**src/rtl/apb_spi_master_bridge_if.sv**
```systemverilog
// APB3 bus bundle for the SPI master bridge.
// The slave modport is the bridge side; the master modport is the bus/initiator side.
interface apb_spi_master_bridge_if #(
  parameter int ADDR_W = 4
);
  logic              psel_i;
  logic              penable_i;
  logic              pwrite_i;
  logic [ADDR_W-1:0] paddr_bi;
  logic [31:0]       pwdata_bi;
  logic [31:0]       prdata_bo;
  logic              pready_o;
  logic              pslverr_o;

  modport slave (
    input  psel_i, penable_i, pwrite_i, paddr_bi, pwdata_bi,
    output prdata_bo, pready_o, pslverr_o
  );

  modport master (
    output psel_i, penable_i, pwrite_i, paddr_bi, pwdata_bi,
    input  prdata_bo, pready_o, pslverr_o
  );
endinterface

```
**src/rtl/apb_spi_master_bridge.sv**
```systemverilog
// APB3 slave front-end for spi_master_driver.
// Software pushes bytes into a TX FIFO; a small sequencer launches one driver
// transfer per byte and stores each received byte into an RX FIFO that
// software drains by polling (or via the level interrupt).

// Simple synchronous FIFO; the caller guarantees push only when there is room
// (or a same-cycle pop) and pop only when not empty.
module apb_spi_master_bridge_fifo #(
  parameter int DEPTH = 4,
  parameter int W     = 8
) (
  input  logic         clk,
  input  logic         rst_n,
  input  logic         push,
  input  logic         pop,
  input  logic [W-1:0] wdata,
  output logic [W-1:0] rdata,
  output logic         empty,
  output logic         full
);
  localparam int PTR_W = (DEPTH > 1) ? $clog2(DEPTH) : 1;
  localparam logic [PTR_W-1:0] PTR_ONE  = PTR_W'(1);
  localparam logic [PTR_W:0]   CNT_ONE  = (PTR_W + 1)'(1);
  localparam logic [PTR_W:0]   CNT_FULL = (PTR_W + 1)'(DEPTH);

  logic [W-1:0]     mem_r [DEPTH];
  logic [PTR_W-1:0] wr_ptr_r;
  logic [PTR_W-1:0] rd_ptr_r;
  logic [PTR_W:0]   count_r;

  assign empty = (count_r == {(PTR_W + 1){1'b0}});
  assign full  = (count_r == CNT_FULL);
  assign rdata = mem_r[rd_ptr_r];

  // Storage array: written at the tail on every accepted push.
  always_ff @(posedge clk) begin
    if (push) begin
      mem_r[wr_ptr_r] <= wdata;
    end
  end

  // Pointers wrap naturally (power-of-two depth); the count tells full from empty.
  always_ff @(posedge clk or negedge rst_n) begin
    if (!rst_n) begin
      wr_ptr_r <= {PTR_W{1'b0}};
      rd_ptr_r <= {PTR_W{1'b0}};
      count_r  <= {(PTR_W + 1){1'b0}};
    end else begin
      if (push) begin
        wr_ptr_r <= wr_ptr_r + PTR_ONE;
      end
      if (pop) begin
        rd_ptr_r <= rd_ptr_r + PTR_ONE;
      end
      case ({push, pop})
        2'b10:   count_r <= count_r + CNT_ONE;
        2'b01:   count_r <= count_r - CNT_ONE;
        default: count_r <= count_r;
      endcase
    end
  end
endmodule

module apb_spi_master_bridge #(
  parameter int FIFO_DEPTH = 4,
  parameter int ADDR_W     = 4
) (
  input  logic                        clk_i,
  input  logic                        rst_i,
  apb_spi_master_bridge_if.slave      apb,
  output logic                        drv_start_o,
  output logic [7:0]                  drv_data_bo,
  input  logic                        drv_busy_i,
  input  logic [7:0]                  drv_data_bi,
  output logic                        irq_o
);
  typedef enum logic [2:0] {
    ST_IDLE      = 3'd0,
    ST_START     = 3'd1,
    ST_WAIT_BUSY = 3'd2,
    ST_XFER      = 3'd3,
    ST_STORE     = 3'd4
  } seq_state_t;

  seq_state_t  state_r;
  logic        drv_start_r;
  logic [7:0]  drv_data_r;
  logic [7:0]  rx_byte_r;
  logic [1:0]  wait_cnt_r;
  logic        enable_r;
  logic        irq_en_r;
  logic        rx_ovf_r;
  logic        irq_r;

  logic [ADDR_W-1:0] paddr_s;
  logic [1:0]  reg_sel_s;
  logic        access_s;
  logic        data_wr_s;
  logic        ctrl_wr_s;
  logic        tx_push_s;
  logic        tx_pop_s;
  logic        rx_push_s;
  logic        rx_pop_s;
  logic        ovf_set_s;
  logic        tx_empty_s;
  logic        tx_full_s;
  logic        rx_empty_s;
  logic        rx_full_s;
  logic [7:0]  tx_head_s;
  logic [7:0]  rx_head_s;
  logic        seq_busy_s;
  logic [31:0] status_s;
  logic [31:0] prdata_s;
  logic        pslverr_s;
  logic        unused_bits_s;

  assign paddr_s       = apb.paddr_bi;
  assign reg_sel_s     = paddr_s[3:2];
  assign unused_bits_s = ^{apb.pwdata_bi, paddr_s};
  assign access_s      = apb.psel_i & apb.penable_i;

  assign data_wr_s = access_s & apb.pwrite_i & (reg_sel_s == 2'd0);
  assign ctrl_wr_s = access_s & apb.pwrite_i & (reg_sel_s == 2'd2);
  assign rx_pop_s  = access_s & ~apb.pwrite_i & (reg_sel_s == 2'd0) & ~rx_empty_s;

  // The sequencer pops the TX head in IDLE; a full FIFO still accepts a
  // write in the cycle the sequencer frees a slot.
  assign tx_pop_s  = (state_r == ST_IDLE) & enable_r & ~tx_empty_s;
  assign tx_push_s = data_wr_s & (~tx_full_s | tx_pop_s);

  assign rx_push_s = (state_r == ST_STORE) & (~rx_full_s | rx_pop_s);
  assign ovf_set_s = (state_r == ST_STORE) & rx_full_s & ~rx_pop_s;

  assign seq_busy_s = (state_r != ST_IDLE);
  assign status_s   = {26'd0, rx_ovf_r, seq_busy_s, rx_full_s, rx_empty_s,
                       tx_full_s, tx_empty_s};

  apb_spi_master_bridge_fifo #(.DEPTH(FIFO_DEPTH), .W(8)) u_tx_fifo (
    .clk   (clk_i),
    .rst_n (rst_i),
    .push  (tx_push_s),
    .pop   (tx_pop_s),
    .wdata (apb.pwdata_bi[7:0]),
    .rdata (tx_head_s),
    .empty (tx_empty_s),
    .full  (tx_full_s)
  );

  apb_spi_master_bridge_fifo #(.DEPTH(FIFO_DEPTH), .W(8)) u_rx_fifo (
    .clk   (clk_i),
    .rst_n (rst_i),
    .push  (rx_push_s),
    .pop   (rx_pop_s),
    .wdata (rx_byte_r),
    .rdata (rx_head_s),
    .empty (rx_empty_s),
    .full  (rx_full_s)
  );

  // Read mux and error decode; both are only meaningful in the access phase.
  always_comb begin
    prdata_s  = 32'd0;
    pslverr_s = 1'b0;
    if (access_s) begin
      case (reg_sel_s)
        2'd0: begin
          if (apb.pwrite_i) begin
            pslverr_s = tx_full_s & ~tx_pop_s;
          end else begin
            prdata_s = rx_empty_s ? 32'd0 : {24'd0, rx_head_s};
          end
        end
        2'd1: begin
          prdata_s = apb.pwrite_i ? 32'd0 : status_s;
        end
        2'd2: begin
          prdata_s = apb.pwrite_i ? 32'd0 : {30'd0, irq_en_r, enable_r};
        end
        default: begin
          pslverr_s = apb.pwrite_i;
        end
      endcase
    end else begin
      prdata_s  = 32'd0;
      pslverr_s = 1'b0;
    end
  end

  assign apb.prdata_bo = prdata_s;
  assign apb.pslverr_o = pslverr_s;
  assign apb.pready_o  = 1'b1;

  // CTRL register and sticky overflow; a new overflow wins over a same-cycle clear.
  always_ff @(posedge clk_i or negedge rst_i) begin
    if (!rst_i) begin
      enable_r <= 1'b0;
      irq_en_r <= 1'b0;
      rx_ovf_r <= 1'b0;
    end else begin
      if (ctrl_wr_s) begin
        enable_r <= apb.pwdata_bi[0];
        irq_en_r <= apb.pwdata_bi[1];
      end
      if (ovf_set_s) begin
        rx_ovf_r <= 1'b1;
      end else if (ctrl_wr_s && apb.pwdata_bi[2]) begin
        rx_ovf_r <= 1'b0;
      end
    end
  end

  // Level interrupt, registered for a clean output.
  always_ff @(posedge clk_i or negedge rst_i) begin
    if (!rst_i) begin
      irq_r <= 1'b0;
    end else begin
      irq_r <= irq_en_r & (~rx_empty_s | rx_ovf_r);
    end
  end

  // Transfer sequencer: pop, pulse start, wait for busy, capture, store.
  always_ff @(posedge clk_i or negedge rst_i) begin
    if (!rst_i) begin
      state_r     <= ST_IDLE;
      drv_start_r <= 1'b0;
      drv_data_r  <= 8'd0;
      rx_byte_r   <= 8'd0;
      wait_cnt_r  <= 2'd0;
    end else begin
      case (state_r)
        ST_IDLE: begin
          if (tx_pop_s) begin
            drv_data_r  <= tx_head_s;
            drv_start_r <= 1'b1;
            state_r     <= ST_START;
          end else begin
            drv_start_r <= 1'b0;
          end
        end
        ST_START: begin
          drv_start_r <= 1'b0;
          wait_cnt_r  <= 2'd0;
          state_r     <= ST_WAIT_BUSY;
        end
        ST_WAIT_BUSY: begin
          // A driver that never answers must not hang the sequencer.
          if (drv_busy_i) begin
            state_r <= ST_XFER;
          end else if (wait_cnt_r == 2'd3) begin
            state_r <= ST_IDLE;
          end else begin
            wait_cnt_r <= wait_cnt_r + 2'd1;
          end
        end
        ST_XFER: begin
          if (!drv_busy_i) begin
            rx_byte_r <= drv_data_bi;
            state_r   <= ST_STORE;
          end
        end
        ST_STORE: begin
          state_r <= ST_IDLE;
        end
        default: begin
          drv_start_r <= 1'b0;
          state_r     <= ST_IDLE;
        end
      endcase
    end
  end

  assign drv_start_o = drv_start_r;
  assign drv_data_bo = drv_data_r;
  assign irq_o       = irq_r;
endmodule

```
**src/flat_wrapper.sv**
```systemverilog
// flat-port wrapper written by rule: the top's interface ports become plain ports
module apb_spi_master_bridge_flat 
#(
  parameter int FIFO_DEPTH = 4,
  parameter int ADDR_W     = 4
)
  (clk_i, rst_i, drv_start_o, drv_data_bo, drv_busy_i, drv_data_bi, irq_o, apb_psel_i, apb_penable_i, apb_pwrite_i, apb_paddr_bi, apb_pwdata_bi, apb_prdata_bo, apb_pready_o, apb_pslverr_o);
  apb_spi_master_bridge_if #(.ADDR_W(ADDR_W)) apb_i ();
  input  logic clk_i;
  input  logic rst_i;
  output logic drv_start_o;
  output logic [7:0] drv_data_bo;
  input  logic drv_busy_i;
  input  logic [7:0] drv_data_bi;
  output logic irq_o;
  input wire logic [$bits(apb_i.psel_i)-1:0] apb_psel_i;
  input wire logic [$bits(apb_i.penable_i)-1:0] apb_penable_i;
  input wire logic [$bits(apb_i.pwrite_i)-1:0] apb_pwrite_i;
  input wire logic [$bits(apb_i.paddr_bi)-1:0] apb_paddr_bi;
  input wire logic [$bits(apb_i.pwdata_bi)-1:0] apb_pwdata_bi;
  output wire logic [$bits(apb_i.prdata_bo)-1:0] apb_prdata_bo;
  output wire logic [$bits(apb_i.pready_o)-1:0] apb_pready_o;
  output wire logic [$bits(apb_i.pslverr_o)-1:0] apb_pslverr_o;
  assign apb_i.psel_i = apb_psel_i;
  assign apb_i.penable_i = apb_penable_i;
  assign apb_i.pwrite_i = apb_pwrite_i;
  assign apb_i.paddr_bi = apb_paddr_bi;
  assign apb_i.pwdata_bi = apb_pwdata_bi;
  assign apb_prdata_bo = apb_i.prdata_bo;
  assign apb_pready_o = apb_i.pready_o;
  assign apb_pslverr_o = apb_i.pslverr_o;
  apb_spi_master_bridge #(.FIFO_DEPTH(FIFO_DEPTH), .ADDR_W(ADDR_W)) u_core (.clk_i(clk_i), .rst_i(rst_i), .apb(apb_i), .drv_start_o(drv_start_o), .drv_data_bo(drv_data_bo), .drv_busy_i(drv_busy_i), .drv_data_bi(drv_data_bi), .irq_o(irq_o));
endmodule
```
**config.mk**
```make
export PLATFORM = asap7
export DESIGN_NAME = apb_spi_master_bridge_flat
export DESIGN_NICKNAME = d
export VERILOG_FILES = /design/src/rtl/apb_spi_master_bridge_if.sv /design/src/rtl/apb_spi_master_bridge.sv /design/src/flat_wrapper.sv
export SDC_FILE = /design/constraint.sdc
export NUM_CORES = 1
export LEC_CHECK = 0
export BUFFER_PORTS_ARGS = -buffer_cell BUFx2_ASAP7_75t_R
export CAP_MARGIN = 5
export CORE_ASPECT_RATIO = 1.5
export CORE_MARGIN = 1
export CORE_UTILIZATION = 40
export CORNER = WC
export CTS_BUF_LIST = BUFx8_ASAP7_75t_R
export DETAILED_ROUTE_END_ITERATION = 6
export PLACE_DENSITY = 0.69
export SLEW_MARGIN = 5
export SYNTH_ARGS = -nofsm -noshare
export SYNTH_HDL_FRONTEND = slang
export SYNTH_HIERARCHICAL = 1
export SYNTH_MINIMUM_KEEP_SIZE = 0
export SYNTH_SLANG_ARGS = --single-unit
```
**constraint.sdc**
```tcl
# times in ps, capacitances in fF
create_clock -name clk_i -period 940 [get_ports clk_i]
set_input_delay 188 -clock clk_i [delete_from_list [all_inputs] [get_ports clk_i]]
set_output_delay 188 -clock clk_i [all_outputs]
set_load 1 [all_outputs]
```
Yosys cells after proc, flatten, opt, wreduce, memory -nomap -nowiden
Memories as Yosys holds them, arrays and structs flattened. A register that Yosys moved wholly into a read port is not among the register bits.
Index checks and enable logic that the tools add are counted.
- latch bits: 0
- register bits after elaboration: 32
- memories: 2
- word-level logic and storage cells: 113
- bits of input ports: 50
- output and inout bits: 44
- memory bits (writable): 64
- memory bits (read-only): 0
- memories (name ; depth ; width ; read ports ; clocked after Yosys merged registers in ; wr ports ; RTL line ; text):
    u_core.u_rx_fifo.mem_r ; 4 ; 8 ; 1 ; 0 ; 1 ; apb_spi_master_bridge.sv:26 ; logic [W-1:0] mem_r [DEPTH];
    u_core.u_tx_fifo.mem_r ; 4 ; 8 ; 1 ; 1 ; 1 ; apb_spi_master_bridge.sv:26 ;
- reductions and logical operators: 17
- mux-type cells: 27
- shift-type cells: 0
- bitwise gates (word level): 26
- multiply operators: 0
- order comparisons: 0
- div/mod/pow operators: 0
- eq/ne operators: 18
- add/sub/neg operators: 9
- operators by type and width (operator ; count):
    case mux 32 bit (3 select lines) ; 1
    2-to-1 mux 32 bit ; 2
    AND 1 bit ; 15
    2-to-1 mux 3 bit ; 4
    case mux 3 bit (2 select lines) ; 2
    case mux 3 bit (4 select lines) ; 1
    adder 2 x 1 -> 2 bit (second input constant) ; 5
    == test 3 bit (second input constant) ; 3
    zero test 3 bit ; 3
    2-to-1 mux 1 bit ; 9
    == test 2 bit (second input constant) ; 4
    2-to-1 mux 8 bit ; 1
    NOT 1 bit ; 8
    nonzero test 2 bit ; 4
    adder 3 x 1 -> 3 bit (second input constant) ; 2
    == test 2 x 1 -> 1 bit (second input constant) ; 3
    == test 3 x 2 -> 1 bit (second input constant) ; 2
    2-to-1 mux 2 bit ; 3
    2-to-1 mux 6 bit ; 1
    inequality test 2 bit (second input constant) ; 3
    AND reduction 3 bit ; 2
    subtractor 3 x 1 -> 3 bit (second input constant) ; 2
    case mux 1 bit (2 select lines) ; 2
    case mux 2 bit (2 select lines) ; 1
    11 further kinds ; 14

Longest topological paths before layout
Gate-level depths: netlist of run 1.
- depth after elaboration: 8
- mapped depth: 13
- mapped depth without buffers: 9

By module
Netlist of run 1, hierarchy kept.
- modules (own cells, without submodules) (module ; seq. area each (sq um) ; cells each ; instances ; area each (sq um)):
    apb_spi_master_bridge_fifo ; 11.985 ; 204 ; 2 ; 27.250
    apb_spi_master_bridge ; 9.856 ; 185 ; 1 ; 23.663

Worst setup path before layout of run 1
Ideal clock, no wire load.
- path kind: in2out
- from: input port apb_paddr_bi[2]
- to: output port apb_prdata_bo[2]
- data required time: 752.0 ps
- stages: 4
- path buffers: 1
- path slack: 392.9 ps
- arrival: 359.1 ps
- cell sequence: NOR2x1 AND5x2 AO32x1 BUFx2
- cells in the longest elaborated chain, start to end: 3
- elaborated cells on any way between the ends: 5
- those cells by class: eq/ne: 2; mux: 2; reduce/logical: 1
- ends and longest elaborated chain (what ; RTL line ; text):
    start, declared ; flat_wrapper.sv:19 ; input wire logic [$bits(apb_i.paddr_bi)-1:0] apb_paddr_bi;
    == test 2 bit, or another cell as far along ; apb_spi_master_bridge.sv:165 ; case (reg_sel_s)
    case mux 32 bit (3 select lines) (*) ; apb_spi_master_bridge.sv:165 ;
    2-to-1 mux 32 bit (*) ; apb_spi_master_bridge.sv:164 ; if (access_s) begin
    end, declared ; flat_wrapper.sv:21 ; output wire logic [$bits(apb_i.prdata_bo)-1:0] apb_prdata_bo;
Mark *: on every way between the ends. The rest lies on a longest branch, timed or not.

Final worst setup path of run 1
- from: register u_core.u_rx_fifo.rd_ptr_r[1]
- to: output port apb_prdata_bo[1]
- cells in the longest elaborated chain, start to end: 5
- ends and longest elaborated chain (what ; RTL line ; text):
    start, declared ; apb_spi_master_bridge.sv:28 ; logic [PTR_W-1:0] rd_ptr_r;
    start signal, assigned ; apb_spi_master_bridge.sv:46 ; rd_ptr_r <= {PTR_W{1'b0}};
    start signal, assigned ; apb_spi_master_bridge.sv:53 ; rd_ptr_r <= rd_ptr_r + PTR_ONE;
    memory read (4 x 8 bit) ; - ;
    named net u_core.rx_head_s[1] ; apb_spi_master_bridge.sv:110 ; logic [7:0] rx_head_s;
    2-to-1 mux 8 bit ; apb_spi_master_bridge.sv:170 ; prdata_s = rx_empty_s ? 32'd0 : {24'd0, rx_head_s};
    2-to-1 mux 32 bit ; apb_spi_master_bridge.sv:167 ; if (apb.pwrite_i) begin
    case mux 32 bit (3 select lines) ; apb_spi_master_bridge.sv:165 ;
    2-to-1 mux 32 bit ; apb_spi_master_bridge.sv:164 ;
The timed path passes the listed nets, and every way through them passes these cells.

==> summary.txt, run 1 <==
Status
  • Status: finished, final reports clean

Detailed routing
  • Total wire length: about 1.3 mm
  • First-pass iteration count of the detailed router: 2
  • Final ANT Viol Nets: 0
  • WL M3: between 600 and 700 µm
  • Initial DRC count: 64
  • DRC: 0
  • M2 Wirelength: between 400 and 500 µm
  • Routed WL per cell: 1.65 µm
  • WL M4: approximately 80 µm
  • DR vias: 4653
  • Vias/cell: 5.99

Die
  • Chip width: about 13 µm
  • IO Count: 94
  • Rows: 63
  • Core ar.: about 190 µm²
  • Initial Utilization: between 40 and 50%
  • Die H: roughly 19 µm
  • Die area: about 260 µm²

STA
  • Final Max Slew Viols: 0
  • Max Clk Rate: around 1.3 GHz
  • Worst slew pin tran: between 200 and 250 ps
  • Final WS setup: about 200 ps
  • TNS Setup: 0 ps
  • Min cycle time layout: 744 ps
  • RSZ-0062 raised after global routing: no
  • Post-route clock period utilization: between 70% and 80%
  • Max Clock Skew: between 6 and 7 ps
  • Slew margin rel.: about a quarter
  • Setup-failing EPs final: 0
  • Final Hold Vio Count: 0

CTS
  • CTS tree: built
  • Clock root cell: BUFx8
  • H-tree depth: 3
  • Hold-fix buffers at CTS: 0
  • Clock Latency Late Sink: 81 ps
  • Cts repair resizes: 0
  • CTS clock-pin slew for the worst setup and hold paths: between 30 and 40 ps
  • Num CTS Buffers: 9
  • Clock sink total: ~100
  • Postcts setup bufs: 0
  • CTS Buffer Depth: 2

Global routing
  • GRT Util Overall: between 6 and 7%
  • Largest net degree at the start of global routing: 35
  • First-pass GRT wire length: roughly 2.1 mm
  • Overflow after GRT: 0
  • Vias in the first global route: ~4500

Placed design
  • Placed Cells: between 700 and 800
  • Port Buf Inserts: 42
  • Detailed placer's ending HPWL: 944 µm
  • Global placer's final weighted congestion: ~0.52
  • Pre-CTS WS: 261 ps

Yosys
  • Post-Syn Area: ~78 µm²
  • Synth Area per Inst: 0.132 µm²
  • Register bit total from synthesis: between 100 and 150
  • Netlist cell types: 34
  • Syn Inst Count: around 590
  • Sequential cell area fraction in the yosys report: approximately 43%
  • Ys Warns: 35

Finish
  • Non-filler cells in the finished layout: ~780
  • Most common cell after layout, fill and taps aside: AO21x1
  • N_diodes: 0
  • Filler cell count: 960
  • Sequential standard cell area: 33.8 µm²
  • Layout cell share with drive strength beyond 1: between 20% and 30%
  • Fin util: a little over two fifths
  • Multi-input logic area: 33.0 µm²
  • Commonest non-fill, non-tap cells in the layout: AO21x1 (97), NOR2x1 (90), INVx1 (79)
  • Fin nets: slightly below 700
  • Area delta synth->final: 6.53%

Worst setup path
  • CP max FO: 10
  • Crit path DAT: about 560 ps
  • Crit path required time: about 750 ps
  • R2R setup slack: 291 ps
  • Startpoint Class: flop
  • Worst Setup End Kind: output pin
  • Worst Path Class, Setup: flop to output pin

Power
  • Clk pwr share: roughly 14%
  • Comb pwr share: about two fifths
  • Power Density: 5850 nW/µm²
  • Final Power: 0.487 mW
  • Lkg Pwr: 808 nW
  • Switching Share: between 30 and 40%
  • Reg power frac: 44.6%
  • Worst vdd rail ir drop: approximately 1300 µV
  • Net Sw Power: roughly 0.16 mW
  • Internal power: between 0.3 and 0.4 mW

Hold path
  • Worst Hold Class: primary input to asynchronous set/reset pin

Flow run
  • Max-cap violations: 0
==> flip-flops by register name, indices dropped and copies added (netlist names), 2 cells and up <==
register / cells
u_core/drv_data_bo: 8
u_core/rx_byte_r: 8
u_core/state_r: 3
u_core/u_rx_fifo/count_r: 3
u_core/u_rx_fifo/mem_r: 32
u_core/u_rx_fifo/rd_ptr_r: 2
u_core/u_rx_fifo/wr_ptr_r: 2
u_core/u_tx_fifo/count_r: 3
u_core/u_tx_fifo/mem_r: 32
u_core/u_tx_fifo/rd_ptr_r: 2
u_core/u_tx_fifo/wr_ptr_r: 2
u_core/wait_cnt_r: 2
==> synthesized netlist by cell type <==
cell / count / share of area, %
AO21x1: 97 / 11
NOR2x1: 90 / 10
INVx1: 78 / 4.4
DFFHQNx1: 64 / 24
DFFASRHQNx1: 40 / 19
BUFx2: 37 / 3.5
AND2x2: 22 / 2.5
AO21x2: 20 / 2.6
AND3x1: 18 / 2.0
NAND2x1: 18 / 2.0
OA211x2: 17 / 2.5
BUFx6f: 15 / 2.8
XNOR2x2: 12 / 2.5
BUFx12f: 9 / 3.0
OA21x2: 8 / 1.0
OR3x1: 8 / 0.90
AND2x4: 6 / 1.1
AO32x1: 5 / 0.75
AO22x1: 4 / 0.67
BUFx3: 3 / 0.34
OR4x1: 3 / 0.39
TIEHIx1: 3 / 0.17
OAI21x1: 2 / 0.30
OR2x2: 2 / 0.22
OR4x2: 2 / 0.30
XNOR2x1: 2 / 0.45
AND5x2: 1 / 0.37
AOI21x1: 1 / 0.15
AOI22x1: 1 / 0.19
INVx2: 1 / 0.075
INVx3: 1 / 0.093
INVx4: 1 / 0.11
NAND3x2: 1 / 0.37
TIELOx1: 1 / 0.056
==> routing by layer <==
metal,track usage (%),vias to the layer above,share of wire [%]
M7,0,-,0
M6,0,0,0
M5,2.01,0,3.9
M4,1.78,47,6.1
M3,13.6,197,52
M2,12.7,2511,38
M1,-,1898,-
==> cells by family (layout without fill, tap and decap cells) <==
logic type	after synthesis	count (layout)	share of synthesized area (%)
simple gates	171	171	20.2
compound gates	155	155	19.1
buf+inv	145	142	14.3
flops	104	104	43.3
xor+xnor	14	14	2.91
other cells	4	65	0.224
==> layout make-up <==
class,instances,area share (%)
well taps,126,4.41
clock inverters,7,1.65
multi-input cells,340,39.7
flip-flops and latches,104,40.6
tie cells,65,3.41
inverters,81,4.36
repair buffers,45,3.99
clock buffers,9,1.89
==> stage by stage <==
step / instance area (µm²) / hold WS, ps
CTS: 83.3 / 102
finish: 83.3 / 102
global route: 83.3 / 98.1
detailed placement: 80.3 / 103
floorplan: 80.8 / 102
global placement: 80.3 / 103
==> worst paths after layout <==
kind	from	endpoint	cells after the start
max in group asynchronous	rst_i	u_core/rx_byte_r[1]$_DFFE_PN0P_	2
worst min register to register	u_core/drv_start_o$_DFFE_PN0N_	u_core/drv_start_o$_DFFE_PN0N_	2
worst min-delay path	rst_i	u_core/wait_cnt_r[0]$_DFFE_PN0P_	1
min in group clk_i	u_core/drv_start_o$_DFFE_PN0N_	u_core/drv_start_o$_DFFE_PN0N_	2
worst max-delay path	u_core/u_rx_fifo/rd_ptr_r[1]$_DFFE_PN0P_	apb_prdata_bo[1]	7
worst max register to register	u_core/state_r[1]$_DFFE_PN0P_	u_core/u_tx_fifo/mem_r[3][6]$_DFFE_PP_	7
==> power groups by stage <==
stage / clock network [mW] / logic (mW) / registers, mW
detailed placement: 0 / 0.200 / 0.221
floorplan: 0 / 0.193 / 0.212
global route: 0.0730 / 0.211 / 0.221
CTS: 0.0698 / 0.201 / 0.218
finish: 0.0688 / 0.201 / 0.217
global placement: 0 / 0.197 / 0.220
==> critical path, stage by stage (launching register included) <==
cell and delay (ps):
DFFASRHQNx1 144, INVx1 70, OA211x2 80, AO21x1 39, AO22x1 41, AO22x1 40, AND2x2 31, BUFx2 30
Note: power is estimated with default switching activity, not from simulation.
==> run 2: changes to the inputs <==
--- a/config.mk
+++ b/config.mk
@@ -13,7 +13,7 @@
 export CORNER = WC
 export CTS_BUF_LIST = BUFx8_ASAP7_75t_R
 export DETAILED_ROUTE_END_ITERATION = 6
-export PLACE_DENSITY = 0.69
+export PLACE_DENSITY = 0.71
 export SLEW_MARGIN = 5
 export SYNTH_ARGS = -nofsm -noshare
 export SYNTH_HDL_FRONTEND = slang
==> constraint.sdc (replaced) <==
# times in ps, capacitances in fF
create_clock -name clk_i -period 660 [get_ports clk_i]
set_input_delay 132 -clock clk_i [delete_from_list [all_inputs] [get_ports clk_i]]
set_output_delay 132 -clock clk_i [all_outputs]
set_load 1 [all_outputs]
==> run 2 against run 1 <==
Total power up 42%. Sequential share of layout area down 0.38 points. Sequential power up 41%. Non-clock buffer count up 15. Worst hold slack worse by 28 ps. Clock-buffer cell count unchanged. First-iteration DRC count up 48%. Critical path type unchanged. Cell count up 1.9%.
==> summary.txt, run 2 (synthesized netlist as in run 1, its figures left out) <==
Finish
  • Most common cell after layout, fill and taps aside: AO21x1
  • Non-filler cells in the finished layout: approximately 790
  • Commonest non-fill, non-tap cells in the layout: AO21x1 (97), NOR2x1 (90), INVx1 (79)
  • N_diodes: 0
  • Area delta synth->final: 7.54%
  • Top Registers: u_core/u_rx_fifo/mem_r: 32 flops, u_core/u_tx_fifo/mem_r: 32 flops
  • Filler cell count: 990
  • Layout cell share with drive strength beyond 1: between 20% and 30%
  • Design Area, Final: about 84 µm²
  • Fin nets: around 710

Status
  • Status: finished, final reports clean

STA
  • Max Clock Skew: 5.25 ps
  • Post-route clock period utilization: 92.4%
  • Worst slew pin tran: roughly 230 ps
  • Final Max Slew Viols: 0
  • Max Clk Rate: around 1.6 GHz
  • RSZ-0062 raised after global routing: no
  • TNS Setup: 0 ps
  • Min cycle time layout: about 600 ps
  • Final Hold Vio Count: 0
  • Slew margin rel.: between 20% and 30%
  • Setup-failing EPs final: 0

Global routing
  • Vias in the first global route: between 4000 and 5000
  • GRT Util Overall: under 10%
  • Largest net degree at the start of global routing: 35
  • First-pass GRT wire length: slightly above 2 mm
  • Overflow after GRT: 0

Worst setup path
  • Worst Path Class, Setup: flop to output pin
  • Worst Setup End Kind: output pin
  • Critical path cell sequence: AND3x1 -> INVx1 -> AND5x2 -> BUFx2 -> AO32x1 -> BUFx2
  • CP max-delay cell: DFFASRHQNx1
  • Startpoint Class: flop
  • CP max FO: 10
  • Crit path DAT: about 480 ps
  • Crit path required time: between 500 and 600 ps
  • Max incr delay on CP: ~110 ps
  • CP dominant cell by count: BUFx2

Detailed routing
  • DR vias: about 4700
  • WL M3: around 630 µm
  • Vias/cell: about 6
  • Final ANT Viol Nets: 0
  • Routed WL per cell: around 1.6 µm
  • WL M4: roughly 71 µm
  • Total wire length: approximately 1.3 mm
  • Initial DRC count: 95
  • M2 Wirelength: 505 µm
  • First-pass iteration count of the detailed router: 3
  • DRC: 0

Hold path
  • Worst Hold Class: primary input to asynchronous set/reset pin

Placed design
  • Placed Cells: about 770
  • DP Area: between 80 and 90 µm²
  • Global placer's final weighted congestion: a little over 0.5
  • Detailed placer's ending HPWL: approximately 900 µm
  • Port Buf Inserts: 42

CTS
  • CTS clock-pin slew for the worst setup and hold paths: about 33 ps
  • Cts repair resizes: 0
  • Clock sink total: between 100 and 150
  • Num CTS Buffers: 9
  • Postcts setup bufs: 2
  • Hold-fix buffers at CTS: 0
  • CTS Buffer Depth: 2
  • H-tree depth: 3
  • Clock Latency Late Sink: 79 ps
  • CTS tree: built
  • Clock root cell: BUFx8

Die
  • Die area: between 200 and 300 µm²
  • Die H: 19.1 µm
  • Initial Utilization: between 40% and 50%
  • Rows: 63
  • IO Count: 94
  • Core ar.: approximately 190 µm²
  • Chip width: around 13 µm

Power
  • Final Power: between 0.6 and 0.7 mW
  • Lkg Pwr: 833 nW
  • Worst vdd rail ir drop: between 1500 and 2000 µV
  • Power Density: roughly 8200 nW/µm²

Flow run
  • Max-cap violations: 0
[run 2: final timing paths]
| check | start | end | slack (ps) | cells after the start |
|---|---|---|---|---|
| max | u_core/u_rx_fifo/count_r[0]$_DFFE_PN0P_ | apb_prdata_bo[5] | 50 | 6 |
| min | rst_i | u_core/rx_byte_r[5]$_DFFE_PN0P_ | 74 | 1 |
| max reg2reg | u_core/state_r[2]$_DFFE_PN0P_ | u_core/u_tx_fifo/mem_r[0][6]$_DFFE_PP_ | 88 | 7 |
| min reg2reg | u_core/drv_data_bo[1]$_DFFE_PN0P_ | u_core/drv_data_bo[1]$_DFFE_PN0P_ | 103 | 2 |
| max in group asynchronous | rst_i | u_core/drv_data_bo[1]$_DFFE_PN0P_ | 428 | 2 |
| min in group clk_i | drv_data_bi[5] | u_core/rx_byte_r[5]$_DFFE_PN0P_ | 78 | 2 |
[run 2: cell type report]
type                            instances  area [µm²]  share of cell area (%)
Clock buffer                            9        1.57                    1.87
Clock inverter                          7        1.06                    1.27
Inverter                               81        3.63                    4.32
Multi-Input combinational cell        340        33.0                    39.3
Sequential cell                       104        33.8                    40.2
Tap cell                              126        3.67                    4.37
Tie cell                               65        2.84                    3.38
Timing Repair Buffer                   60        4.42                    5.26
[run 2: stage by stage]
step	setup slack, ps	hold WS (ps)	util, %
2_1_floorplan	160	102	-
3_3_place_gp	86.9	103	42.1
3_5_place_dp	86.4	103	42.1
4_1_cts	50.1	76.2	43.6
5_1_grt	34.8	74.5	43.6
6_report	50.1	74.2	43.6
[run 2: worst max-delay path: cells and delay by family, from the launching register on]
family / cells / cell delay [ps]
AOI/OAI and AO/OA: 1 / 51
DFF: 1 / 115
buffers and inverters: 3 / 115
and+or+nand+nor: 2 / 117
[run 2: layer usage]
layer | up-vias | GRT usage, % | share of wire, %
M1 | 1928 | - | -
M2 | 2555 | 13.2 | 40
M3 | 187 | 12.8 | 50
M4 | 50 | 1.70 | 5.7
M5 | 0 | 2.01 | 3.7
M6 | 0 | 0 | 0
M7 | - | 0 | 0
[run 2: power by group]
group          leakage [nW]  internal (mW)  switching, mW
registers               307          0.257         0.0485
logic                   485          0.163          0.127
clock network          41.1         0.0416         0.0540
==> run 3: changes to the inputs <==
--- a/config.mk
+++ b/config.mk
@@ -7,7 +7,7 @@
 export LEC_CHECK = 0
 export BUFFER_PORTS_ARGS = -buffer_cell BUFx2_ASAP7_75t_R
 export CAP_MARGIN = 5
-export CORE_ASPECT_RATIO = 1.5
+export CORE_ASPECT_RATIO = 0.9
 export CORE_MARGIN = 1
 export CORE_UTILIZATION = 40
 export CORNER = WC
==> constraint.sdc (replaced) <==
# times in ps, capacitances in fF
create_clock -name clk_i -period 660 [get_ports clk_i]
set_input_delay 99 -clock clk_i [delete_from_list [all_inputs] [get_ports clk_i]]
set_output_delay 99 -clock clk_i [all_outputs]
set_load 1 [all_outputs]
==> run 3 against run 2 <==
Global-route usage about the same. Sequential share of layout area increased by 0.72 points. Cell count decreased by 4.9%. Setup slack got worse by 9.9 ps. Highest routed layer unchanged. Clock skew increased by 0.71 ps. Register-to-register slack got worse by 7 ps. Largest power group unchanged. Combinational power about the same. Maximum frequency decreased by 1.6%. Die area decreased by 0.41%.
==> summary.txt, run 3 (synthesized netlist as in run 1, its figures left out) <==
Status
  • Status: finished, final reports clean

Power
  • Power Density: between 8000 and 9000 nW/µm²
  • Final Power: 0.689 mW
  • Worst vdd rail ir drop: 2110 µV
  • Lkg Pwr: approximately 800 nW

STA
  • Post-route clock period utilization: 93.9%
  • Max Clk Rate: 1.61 GHz
  • Setup-failing EPs final: 0
  • Final Max Slew Viols: 0
  • Worst slew pin tran: between 200 and 250 ps
  • TNS Setup: 0 ps
  • Min cycle time layout: about 620 ps
  • Worst Hold Slack: between 30 and 40 ps
  • Max Clock Skew: 5.96 ps
  • Final Hold Vio Count: 0
  • Final WS setup: 40.2 ps
  • Slew margin rel.: 26.0%
  • RSZ-0062 raised after global routing: no

Global routing
  • Vias in the first global route: approximately 4300
  • Overflow after GRT: 0
  • Busiest layer in global routing: M2
  • Largest net degree at the start of global routing: 35
  • M4 Use GR: 2.22%
  • First-pass GRT wire length: approximately 2.0 mm
  • M2 Usage GRT: roughly 14%
  • Grt M3 use: between 10 and 15%
  • GRT Util Overall: 6.07%

Worst setup path
  • Worst Setup End Kind: output pin
  • Reg-to-reg critical path endpoint: u_core/u_rx_fifo/mem_r[2][2]$_DFFE_PP_
  • Worst Path Class, Setup: flop to output pin
  • CP max FO: 34
  • Startpoint Class: flop
  • Cell count of the worst reg-to-reg path: 9
  • Reg-to-Reg Start: u_core/u_rx_fifo/count_r[0]$_DFFE_PN0P_
  • Crit path DAT: around 520 ps
  • R2R setup slack: a little over 80 ps
  • Crit path required time: 561 ps

Die
  • IO Count: 94
  • Core ar.: 190 µm²
  • Chip width: 16.7 µm
  • Initial Utilization: about two fifths
  • Die area: 255 µm²
  • Die H: 15.3 µm
  • Rows: 48

Detailed routing
  • Vias/cell: 6.21
  • Final ANT Viol Nets: 0
  • DRC: 0
  • WL M3: 555 µm
  • Routed WL per cell: 1.65 µm
  • DR vias: ~4700
  • Total wire length: 1.24 mm
  • Initial DRC count: 80
  • First-pass iteration count of the detailed router: 2
  • WL M4: approximately 99 µm
  • M2 Wirelength: roughly 530 µm

Finish
  • Sequential standard cell area: around 34 µm²
  • Multi-input logic area: about 33 µm²
  • N_diodes: 0
  • Commonest non-fill, non-tap cells in the layout: AO21x1 (97), NOR2x1 (90), INVx1 (79)
  • Filler cell count: 950
  • Area delta synth->final: 5.63%
  • Most common cell after layout, fill and taps aside: AO21x1
  • Fin util: 43.4%
  • Top Registers: u_core/u_rx_fifo/mem_r: 32 flops, u_core/u_tx_fifo/mem_r: 32 flops
  • Fin nets: around 700
  • Layout cell share with drive strength beyond 1: approximately a quarter

Placed design
  • Port Buf Inserts: 42
  • Detailed placer's ending HPWL: a little over 900 µm
  • Global placer's final weighted congestion: 0.550
  • Pre-CTS WS: 88.8 ps

CTS
  • Clock Latency Late Sink: 81 ps
  • CTS Buffer Depth: 2
  • H-tree depth: 3
  • Hold-fix buffers at CTS: 0
  • Clock sink total: between 100 and 150
  • Cts repair resizes: 0
  • Postcts setup bufs: 0
  • CTS tree: built
  • Num CTS Buffers: 9
  • CTS clock-pin slew for the worst setup and hold paths: around 33 ps
  • Clock root cell: BUFx8

Hold path
  • Worst Hold Class: primary input to asynchronous set/reset pin

Flow run
  • Max-cap violations: 0
run 3: cell count changes in the layout (fill, tap and decap cells not counted), sizes merged:
cell / previous run / this run
BUF: 69 / 60
run 3: final cells by class:
class,count,area share (%)
tie,65,3.44
sequential,104,41.0
tap,96,3.39
inverter,81,4.40
clock inverter,7,1.29
clock buffer,9,1.91
timing repair buffer,51,4.61
multi-input combinational,340,40.0
run 3: where the power goes:
part / total (mW) / leakage, nW / switching, mW / internal, mW
Clock: 0.0943 / 40.9 / 0.0527 / 0.0415
Sequential: 0.308 / 307 / 0.0505 / 0.257
Combinational: 0.287 / 472 / 0.125 / 0.162
run 3: layer usage:
layer / share of wire, % / vias to the layer above
M7: 0 / -
M6: 0 / 0
M5: 4.0 / 0
M4: 8.0 / 43
M3: 45 / 224
M2: 43 / 2499
M1: - / 1909
run 3: critical path, cell delays in order (launching register included):
cell	delay (ps)
DFFASRHQNx1	84
BUFx3	85
NAND2x1	25
OA211x2	57
AO21x1	40
AO22x1	41
AO22x1	40
AND2x2	30
BUFx2	30
run 3: worst max path at each step:
stage / slack (ps) / from / depth (start not counted) / end
floorplan: 160 / u_core/u_rx_fifo/count_r[0]$_DFFE_PN0P_ / 10 / u_core/u_rx_fifo/count_r[1]$_DFFE_PN0P_
global placement: 92 / u_core/state_r[1]$_DFFE_PN0P_ / 7 / u_core/u_tx_fifo/mem_r[3][6]$_DFFE_PP_
detailed placement: 89 / u_core/state_r[1]$_DFFE_PN0P_ / 7 / u_core/u_tx_fifo/mem_r[3][6]$_DFFE_PP_
CTS: 43 / u_core/u_rx_fifo/rd_ptr_r[0]$_DFFE_PN0P_ / 8 / apb_prdata_bo[0]
global route: 22 / u_core/u_rx_fifo/rd_ptr_r[0]$_DFFE_PN0P_ / 8 / apb_prdata_bo[0]
finish: 40 / u_core/u_rx_fifo/rd_ptr_r[0]$_DFFE_PN0P_ / 8 / apb_prdata_bo[0]
run 3: through the flow:
| stage | cells | instance area, µm² |
|---|---|---|
| 4_1_cts | 753 | 82.6 |
| 6_report | 753 | 82.6 |
| 5_1_grt | 753 | 82.6 |
| 3_3_place_gp | 737 | 79.9 |
| 2_1_floorplan | 654 | 80.8 |
| 3_5_place_dp | 737 | 79.9 |
